===== config.mk =====
export PLATFORM = ihp-sg13g2
export DESIGN_NAME = bram_operand_streamer_flat
export DESIGN_NICKNAME = d
export VERILOG_FILES = /design/src/rtl/bram_operand_streamer_if.sv /design/src/rtl/bram_operand_streamer.sv /design/src/flat_wrapper.sv
export SDC_FILE = /design/constraint.sdc
export NUM_CORES = 1
export LEC_CHECK = 0
export ABC_CLOCK_PERIOD_IN_PS = 1400
export BUFFER_PORTS_ARGS = -buffer_cell sg13g2_buf_2
export CORE_MARGIN = 35
export CORE_UTILIZATION = 43
export DETAILED_ROUTE_END_ITERATION = 10
export PLACE_DENSITY = 0.84
export SLEW_MARGIN = 20
export SYNTH_ARGS = -nofsm -noshare
export SYNTH_HDL_FRONTEND = slang
export SYNTH_SLANG_ARGS = --single-unit

===== constraint.sdc =====
create_clock -name clock_i -period 1.4 [get_ports clock_i]
set_input_delay 0.21 -clock clock_i [delete_from_list [all_inputs] [get_ports clock_i]]
set_output_delay 0.21 -clock clock_i [all_outputs]
set_load 0.005 [all_outputs]

===== src/rtl/bram_operand_streamer_if.sv =====
// Bus bundle between the operand streamer, its BRAM port and the compute core.
// The master side is the streamer; the slave side is the BRAM plus the core.
interface bram_operand_streamer_if #(
  parameter int BLOCK_WIDTH = 17,
  parameter int BLK_W       = 4
);
  logic [31:0]            BRAM_dout_i;
  logic [31:0]            BRAM_din_o;
  logic [3:0]             BRAM_we_o;
  logic [31:0]            BRAM_addr_o;
  logic                   BRAM_en_o;
  logic [BLOCK_WIDTH-1:0] op_data_o;
  logic [1:0]             op_idx_o;
  logic [BLK_W-1:0]       op_blk_o;
  logic                   op_valid_o;
  logic                   op_ready_i;
  logic [BLOCK_WIDTH-1:0] res_data_i;
  logic                   res_valid_i;
  logic                   res_ready_o;

  modport master (
    input  BRAM_dout_i, op_ready_i, res_data_i, res_valid_i,
    output BRAM_din_o, BRAM_we_o, BRAM_addr_o, BRAM_en_o,
    output op_data_o, op_idx_o, op_blk_o, op_valid_o, res_ready_o
  );

  modport slave (
    output BRAM_dout_i, op_ready_i, res_data_i, res_valid_i,
    input  BRAM_din_o, BRAM_we_o, BRAM_addr_o, BRAM_en_o,
    input  op_data_o, op_idx_o, op_blk_o, op_valid_o, res_ready_o
  );
endinterface


===== src/rtl/bram_operand_streamer.sv =====
// Streams N_OPERANDS operands block by block out of a BRAM to the core,
// then writes S result blocks coming back from the core into the BRAM.
module bram_operand_streamer #(
  parameter int          WIDTH        = 256,
  parameter int          BLOCK_WIDTH  = 17,
  parameter int          N_OPERANDS   = 3,
  parameter int          READ_LATENCY = 1,
  parameter logic [31:0] BASE_ADDR    = 32'd0,
  parameter logic [31:0] RES_ADDR     = 32'd48,
  localparam int         S            = (WIDTH + 1) / BLOCK_WIDTH + 1,
  localparam int         BLK_W        = (S > 1) ? $clog2(S) : 1
) (
  input  logic clock_i,
  input  logic reset_i,
  input  logic start_i,
  output logic busy_o,
  output logic done_o,
  bram_operand_streamer_if.master bus
);

  typedef enum logic [2:0] {IDLE, RD_ISSUE, RD_WAIT, PRESENT, RES, DONE} state_t;

  localparam logic [BLK_W-1:0] LAST_BLK  = BLK_W'(S - 1);
  localparam logic [1:0]       LAST_OP   = 2'(N_OPERANDS - 1);
  localparam logic [1:0]       LAST_WAIT = 2'(READ_LATENCY - 1);

  state_t                 state;
  logic [1:0]             k;          // operand index
  logic [BLK_W-1:0]       j;          // block index within operand
  logic [BLK_W-1:0]       r;          // result block index
  logic [1:0]             wait_cnt;   // cycles spent in RD_WAIT
  logic [BLOCK_WIDTH-1:0] op_data;
  logic [31:0]            rd_word;
  logic [31:0]            wr_word;

  // Word addresses; 32-bit arithmetic wraps naturally.
  assign rd_word = BASE_ADDR + 32'(k) * 32'(S) + 32'(j);
  assign wr_word = RES_ADDR + 32'(r);

  // Main sequencer: read/present each block, then collect results.
  always_ff @(posedge clock_i or negedge reset_i) begin
    if (!reset_i) begin
      state    <= IDLE;
      k        <= '0;
      j        <= '0;
      r        <= '0;
      wait_cnt <= '0;
      op_data  <= '0;
    end else begin
      case (state)
        IDLE:     if (start_i) state <= RD_ISSUE;
        RD_ISSUE: begin
          wait_cnt <= '0;
          state    <= RD_WAIT;
        end
        RD_WAIT: begin
          if (wait_cnt == LAST_WAIT) begin
            op_data <= bus.BRAM_dout_i[BLOCK_WIDTH-1:0];
            state   <= PRESENT;
          end else begin
            wait_cnt <= wait_cnt + 2'd1;
          end
        end
        PRESENT: begin
          if (bus.op_ready_i) begin
            if (j == LAST_BLK && k == LAST_OP) begin
              state <= RES;
            end else begin
              if (j == LAST_BLK) begin
                j <= '0;
                k <= k + 2'd1;
              end else begin
                j <= j + BLK_W'(1);
              end
              state <= RD_ISSUE;
            end
          end
        end
        RES: begin
          if (bus.res_valid_i) begin
            r <= r + BLK_W'(1);
            if (r == LAST_BLK) state <= DONE;
          end
        end
        DONE: begin
          k     <= '0;
          j     <= '0;
          r     <= '0;
          state <= IDLE;
        end
        default: state <= IDLE;
      endcase
    end
  end

  // BRAM port: read strobe in RD_ISSUE, same-cycle write per valid result.
  always_comb begin
    bus.BRAM_en_o   = 1'b0;
    bus.BRAM_we_o   = 4'h0;
    bus.BRAM_addr_o = 32'd0;
    bus.BRAM_din_o  = 32'd0;
    if (state == RD_ISSUE) begin
      bus.BRAM_en_o   = 1'b1;
      bus.BRAM_addr_o = rd_word << 2;
    end else if (state == RES && bus.res_valid_i) begin
      bus.BRAM_en_o   = 1'b1;
      bus.BRAM_we_o   = 4'hF;
      bus.BRAM_addr_o = wr_word << 2;
      bus.BRAM_din_o  = 32'(bus.res_data_i);
    end
  end

  assign bus.op_data_o   = op_data;
  assign bus.op_idx_o    = k;
  assign bus.op_blk_o    = j;
  assign bus.op_valid_o  = (state == PRESENT);
  assign bus.res_ready_o = (state == RES);
  assign busy_o          = (state != IDLE);
  assign done_o          = (state == DONE);

endmodule


===== src/flat_wrapper.sv =====
// flat-port wrapper written by rule: the top's interface ports become plain ports
module bram_operand_streamer_flat 
#(
  parameter int          WIDTH        = 256,
  parameter int          BLOCK_WIDTH  = 17,
  parameter int          N_OPERANDS   = 3,
  parameter int          READ_LATENCY = 1,
  parameter logic [31:0] BASE_ADDR    = 32'd0,
  parameter logic [31:0] RES_ADDR     = 32'd48,
  localparam int         S            = (WIDTH + 1) / BLOCK_WIDTH + 1,
  localparam int         BLK_W        = (S > 1) ? $clog2(S) : 1
)
  (clock_i, reset_i, start_i, busy_o, done_o, bus_BRAM_dout_i, bus_op_ready_i, bus_res_data_i, bus_res_valid_i, bus_BRAM_din_o, bus_BRAM_we_o, bus_BRAM_addr_o, bus_BRAM_en_o, bus_op_data_o, bus_op_idx_o, bus_op_blk_o, bus_op_valid_o, bus_res_ready_o);
  bram_operand_streamer_if #(.BLOCK_WIDTH(BLOCK_WIDTH), .BLK_W((4))) bus_i ();
  input  logic clock_i;
  input  logic reset_i;
  input  logic start_i;
  output logic busy_o;
  output logic done_o;
  input wire logic [$bits(bus_i.BRAM_dout_i)-1:0] bus_BRAM_dout_i;
  input wire logic [$bits(bus_i.op_ready_i)-1:0] bus_op_ready_i;
  input wire logic [$bits(bus_i.res_data_i)-1:0] bus_res_data_i;
  input wire logic [$bits(bus_i.res_valid_i)-1:0] bus_res_valid_i;
  output wire logic [$bits(bus_i.BRAM_din_o)-1:0] bus_BRAM_din_o;
  output wire logic [$bits(bus_i.BRAM_we_o)-1:0] bus_BRAM_we_o;
  output wire logic [$bits(bus_i.BRAM_addr_o)-1:0] bus_BRAM_addr_o;
  output wire logic [$bits(bus_i.BRAM_en_o)-1:0] bus_BRAM_en_o;
  output wire logic [$bits(bus_i.op_data_o)-1:0] bus_op_data_o;
  output wire logic [$bits(bus_i.op_idx_o)-1:0] bus_op_idx_o;
  output wire logic [$bits(bus_i.op_blk_o)-1:0] bus_op_blk_o;
  output wire logic [$bits(bus_i.op_valid_o)-1:0] bus_op_valid_o;
  output wire logic [$bits(bus_i.res_ready_o)-1:0] bus_res_ready_o;
  assign bus_i.BRAM_dout_i = bus_BRAM_dout_i;
  assign bus_i.op_ready_i = bus_op_ready_i;
  assign bus_i.res_data_i = bus_res_data_i;
  assign bus_i.res_valid_i = bus_res_valid_i;
  assign bus_BRAM_din_o = bus_i.BRAM_din_o;
  assign bus_BRAM_we_o = bus_i.BRAM_we_o;
  assign bus_BRAM_addr_o = bus_i.BRAM_addr_o;
  assign bus_BRAM_en_o = bus_i.BRAM_en_o;
  assign bus_op_data_o = bus_i.op_data_o;
  assign bus_op_idx_o = bus_i.op_idx_o;
  assign bus_op_blk_o = bus_i.op_blk_o;
  assign bus_op_valid_o = bus_i.op_valid_o;
  assign bus_res_ready_o = bus_i.res_ready_o;
  bram_operand_streamer #(.WIDTH(WIDTH), .BLOCK_WIDTH(BLOCK_WIDTH), .N_OPERANDS(N_OPERANDS), .READ_LATENCY(READ_LATENCY), .BASE_ADDR(BASE_ADDR), .RES_ADDR(RES_ADDR)) u_core (.clock_i(clock_i), .reset_i(reset_i), .start_i(start_i), .busy_o(busy_o), .done_o(done_o), .bus(bus_i));
endmodule

# Word level (Yosys, flattened, before mapping)
# Index checks and enable logic that the tools add are counted.
# Widths: inputs -> output; s select.
totals:
  elab_cells: 69
  in_bits: 54
  regBits: 32
  output_inout_bits: 96
op_classes:
  mux: 27
  n_addsub: 6
  reduce_logical: 14
  eq_ne: 16
op_table:
  columns: ["op", "count"]
  rows:
  - ["$mux 32", 3]
  - ["$mux 4", 6]
  - ["$mux 3", 6]
  - ["$mux 17", 1]
  - ["$pmux 4 s2", 2]
  - ["$pmux 3 s5", 1]
  - ["$ne 2x2->1 const B", 5]
  - ["$add 4x1->4 const B", 2]
  - ["$eq 4x4->1 const B", 2]
  - ["$mux 2", 4]
  - ["$pmux 2 s2", 2]
  - ["$add 6x4->7", 1]
  - ["$add 6x4->7 const A", 1]
  - ["$eq 3x2->1 const B", 2]
  - ["$eq 3x3->1 const B", 2]
  - ["$ne 2x1->1 const B", 3]
  - ["$reduce_and 2->1", 3]
  - ["$reduce_bool 2->1", 3]
  - ["$reduce_and 5->1", 1]
  - ["$add 2x1->2 const B", 2]
  - ["$reduce_and 4->1", 1]
  - ["$eq 3x1->1 const B", 1]
  - ["$logic_not 3->1", 1]
  - ["$reduce_and 3->1", 1]
  - ["5 further kinds", 7]

# Logic depth before layout (Yosys ltp)
logic_depth:
  ltp_word: 5
  ltp_mapped: 6
  mapped_depth_nobuf: 4

# Worst setup path after synthesis
# No wires, ideal clock.
synth_timing:
  kind: "flip-flop to output port"
  startpoint: "reg u_core.state[2]"
  endpoint: "out bus_BRAM_din_o[10]"
  arrival_ns: 0.865
  t_required_ns: 1.190
  setup_slack_ns: 0.325
  stages_incl_launch_ff: 7
  path_cell_list: "dfrbpq_1 -> buf_4 -> nor2b_1 -> and2_1 -> buf_2 -> buf_2 -> and2_1"
synth_between:
  elab_chain_cells: 4
  word_cells_on_any_way: 5
  classes_between: "eq/ne (2); mux (2); reduce/logical (1)"
synth_lines:
  columns: ["element", "line_no", "rtl"]
  rows:
  - ["from (decl)", "bram_operand_streamer.sv:27", "state_t state;"]
  - ["from (signal assigned)", "bram_operand_streamer.sv:43", "state <= IDLE;"]
  - ["from (signal assigned)", "bram_operand_streamer.sv:51", "IDLE: if (start_i) state <= RD_ISSUE;"]
  - ["from (signal assigned)", "bram_operand_streamer.sv:54", "state <= RD_WAIT;"]
  - ["$eq 3x3->1", "bram_operand_streamer.sv:105", "end else if (state == RES && bus.res_valid_i) begin"]
  - ["$logic_and 1x1->1", "bram_operand_streamer.sv:105", null]
  - ["$mux 17", "bram_operand_streamer.sv:105", null]
  - ["$mux 32 (*)", "bram_operand_streamer.sv:102", "if (state == RD_ISSUE) begin"]
  - ["to (decl)", "flat_wrapper.sv:24", "output wire logic [$bits(bus_i.BRAM_din_o)-1:0] bus_BRAM_din_o;"]
# Mark *: on every way between the ends. The rest lies on a longest branch, timed or not.

# Final worst setup path
layout_timing:
  startpoint: "reg u_core.state[0]"
  endpoint: "out bus_BRAM_addr_o[6]"
layout_between:
  elab_chain_cells: 4
  word_cells_on_any_way: 5
  classes_between: "eq/ne (2); mux (2); reduce/logical (1)"
layout_lines:
  columns: ["element", "line_no", "rtl"]
  rows:
  - ["$eq 3x3->1", "bram_operand_streamer.sv:105", null]
  - ["$logic_and 1x1->1", "bram_operand_streamer.sv:105", null]
  - ["$mux 32", "bram_operand_streamer.sv:105", null]
  - ["$mux 32 (*)", "bram_operand_streamer.sv:102", null]
  - ["to (decl)", "flat_wrapper.sv:26", "output wire logic [$bits(bus_i.BRAM_addr_o)-1:0] bus_BRAM_addr_o;"]
# Marks and branches as above.

==> impl_metrics.py <==
metrics = {
    "global_route": {
        "grt_pass1_vias": 1717,
        "grt.overflow.total": 0,
        "groute.usage.overall": 0.0550,
        "antenna_found_initial": 0,
        "grt_pass1_wl_mm": 14.6,
        "grt_start_max_net_pins": 9,
    },
    "sta": {
        "hold_viol_final": 0,
        "hold_ws_ps": 181,
        "fin_skew_ps": 2.46,
        "setup_slack_ps": 106,
        "finalMaxSlewViolations": 0,
        "maxSlewHeadroom": 0.878,
        "setup_violations": 0,
        "min_period_ps": 1290,
        "max_freq_ghz": 0.773,
        "fin_crit_sh": 0.924,
        "finalSetupTns_ps": 0,
        "drv_fanout": 0,
        "tightest_slew_ps": 307,
        "rsz0062_at_grt": "no",
    },
    "critical_path": {
        "critPathKind": "reg2out",
        "critPathRequiredTime_ps": 1190,
        "crit_path_max_fanout": 7,
        "slowest_delay_ps": 240,
        "cp.arrival_ps": 1080,
        "crit_path_end_kind": "primary output",
        "path_cells": "buf_1 > nor2b_1 > and2_2 > a21o_1 > buf_2",
        "start_kind": "register",
        "crit_buf_inv": 2,
        "cpMaxStageDelayCell": "dfrbpq_1",
        "path_delay_family": "simple AND/OR/NAND/NOR gates",
    },
    "die": {
        "core_area_sq_um": 7340,
        "fp.dieH_microns": 159,
        "io_pins": 150,
        "start_util": 0.461,
        "die_w_microns": 159,
        "placement_rows": 22,
        "tap-cell-count": 0,
        "die_area_sq_um": 25200,
    },
    "route": {
        "antenna_left": 0,
        "routed_wl_mm": 10.6,
        "num_vias": 1624,
        "avgViaCountPerCell": 4.91,
        "avgRoutedWirePerCell_microns": 31.9,
        "drt_pass1_iterations": 4,
        "drt-initial-drc-count": 56,
        "drc": 0,
    },
    "clocking": {
        "cts_buffers": 9,
        "clk_pin_slew_ps": 40,
        "cts_tree": "built",
        "clockBufferDepth": 2,
        "clock_latency_ps": 220,
        "cts_sinks": 32,
        "cts-root-buf": "buf_4",
        "htreeDepth": 3,
    },
    "placement": {
        "port_buffers": 93,
        "dpl.hpwl_mm": 9.31,
        "dp_slack_ps": 196,
        "finalWeightedCongestion": 0.600,
    },
    "logic_synthesis": {
        "synth.distinct_cells": 28,
        "ys_dominant_reg_cell": "dfrbpq_1",
        "ys_seq_area_frac": 0.463,
        "synth.yosys.warnings": 1,
        "syn-cell-area_sq_um": 3390,
        "synth_area_per_cell_sq_um": 15.5,
        "syn-instance-count": 218,
        "ys_seq_elements": 32,
    },
    "final_layout": {
        "final_common_cell": "buf_2",
        "finalNetCount": 387,
        "n_antenna_cell": 0,
        "layout-drive-gt1-share": 0.338,
        "area_delta_synth_final_pct": 30.7,
        "multi_input_area_sq_um": 1320,
        "nFillCells": 405,
        "most-common-layout-cells": "buf_2 (96), tielo (41), dfrbpq_1 (32)",
        "regArea_sq_um": 1570,
    },
    "power_and_ir_drop": {
        "powerDensity_nw_per_um2": 798,
        "leakage_nw": 207,
        "peakVddDrop_mv": 4.53,
    },
    "status": {
        "status": "finished clean",
    },
    "job": {
        "drv_cap": 0,
    },
    "hold_path": {
        "hp-class": "in2reg",
    },
}
## metrics by stage
step | utilization | power [mW] | cells | cell area [sq um]
final | 0.603 | 3.53 | 331 | 4430
after global routing | 0.603 | 3.74 | 331 | 4430
after CTS | 0.600 | 3.57 | 329 | 4410
after detailed placement | 0.581 | 3.12 | 320 | 4270
after global placement | 0.581 | 3.07 | 320 | 4270
after floorplan | - | 2.59 | 258 | 3680
## final timing paths
| kind | startpoint | endpoint | slack, ps | depth (start not counted) |
|---|---|---|---|---|
| worst max-delay path | u_core.state[0] | bus_BRAM_addr_o[6] | 110 | 5 |
| worst min-delay path | bus_BRAM_dout_i[8] | u_core.bus.op_data_o[8] | 180 | 2 |
| worst max register to register | u_core.state[1] | u_core.bus.op_blk_o[0] | 210 | 5 |
| worst min register to register | u_core.bus.op_data_o[6] | u_core.bus.op_data_o[6] | 320 | 1 |
| max in group asynchronous | reset_i | u_core.bus.op_blk_o[3] | 890 | 2 |
| min in group asynchronous | reset_i | u_core.r[2] | 210 | 1 |
## layout make-up
type,count,share of cell area
flip-flops and latches,32,0.354
tie cells,41,0.0672
repair buffers,116,0.233
inverters,14,0.0172
clock buffers,9,0.0295
multi-input cells,119,0.298
## synthesized netlist by cell type (4+ instances only)
cell type   n  area, sq um
buf_1      45          327
dfrbpq_1   32         1570
and2_1     23          209
mux2_1     20          363
inv_1      14         76.2
nor2_1     12         87.1
o21ai_1    10         90.7
nand2_1     8         58.1
a22oi_1     7         75.9
nand3_1     5         45.4
nor2b_1     5         45.4
buf_2       4         36.3
nand4_1     4         43.5
nor4_1      4         43.5
## sequential cells by signal, summed over array words and instances (netlist names)
| register | count |
|---|---|
| u_core.bus.op_blk_o | 4 |
| u_core.bus.op_data_o | 17 |
| u_core.bus.op_idx_o | 2 |
| u_core.r | 4 |
| u_core.state | 3 |
| u_core.wait_cnt | 2 |
## power by group
group          switching [mW]  total (mW)  internal [mW]
registers               0.189        1.92           1.73
logic                   0.530        1.18          0.646
clock network           0.204       0.438          0.234
total                   0.923        3.53           2.61
## cells by family (layout without fill, tap and decap cells)
| family | Yosys count | after routing | share of synthesized area |
|---|---|---|---|
| flip-flops | 32 | 32 | 0.463 |
| AO/OA/AOI/OAI | 23 | 23 | 0.0691 |
| XOR/XNOR | 3 | 3 | 0.0129 |
| AND/OR/NAND/NOR | 73 | 73 | 0.198 |
| buffers and inverters | 66 | 139 | 0.148 |
| multiplexers | 20 | 20 | 0.107 |
| other | 1 | 41 | 0.00214 |
## per-layer routing
layer / global-route usage / wire length [microns] / vias up
Metal4: 0.000511 / 85 / 2
Metal1: - / - / 893
Metal5: 0 / 9 / -
Metal2: 0.133 / 5710 / 715
Metal3: 0.0908 / 4770 / 14
## repair_timing
action                                  4_1_cts  5_1_grt
resized for setup                             2        2
endpoints found under the setup margin       17       23
pin swaps                                     0        1
cloned                                        0        0
setup buffers                                 0        2
hold buffers                                  0        0
No activity file was read; power rests on OpenSTA's default activity.
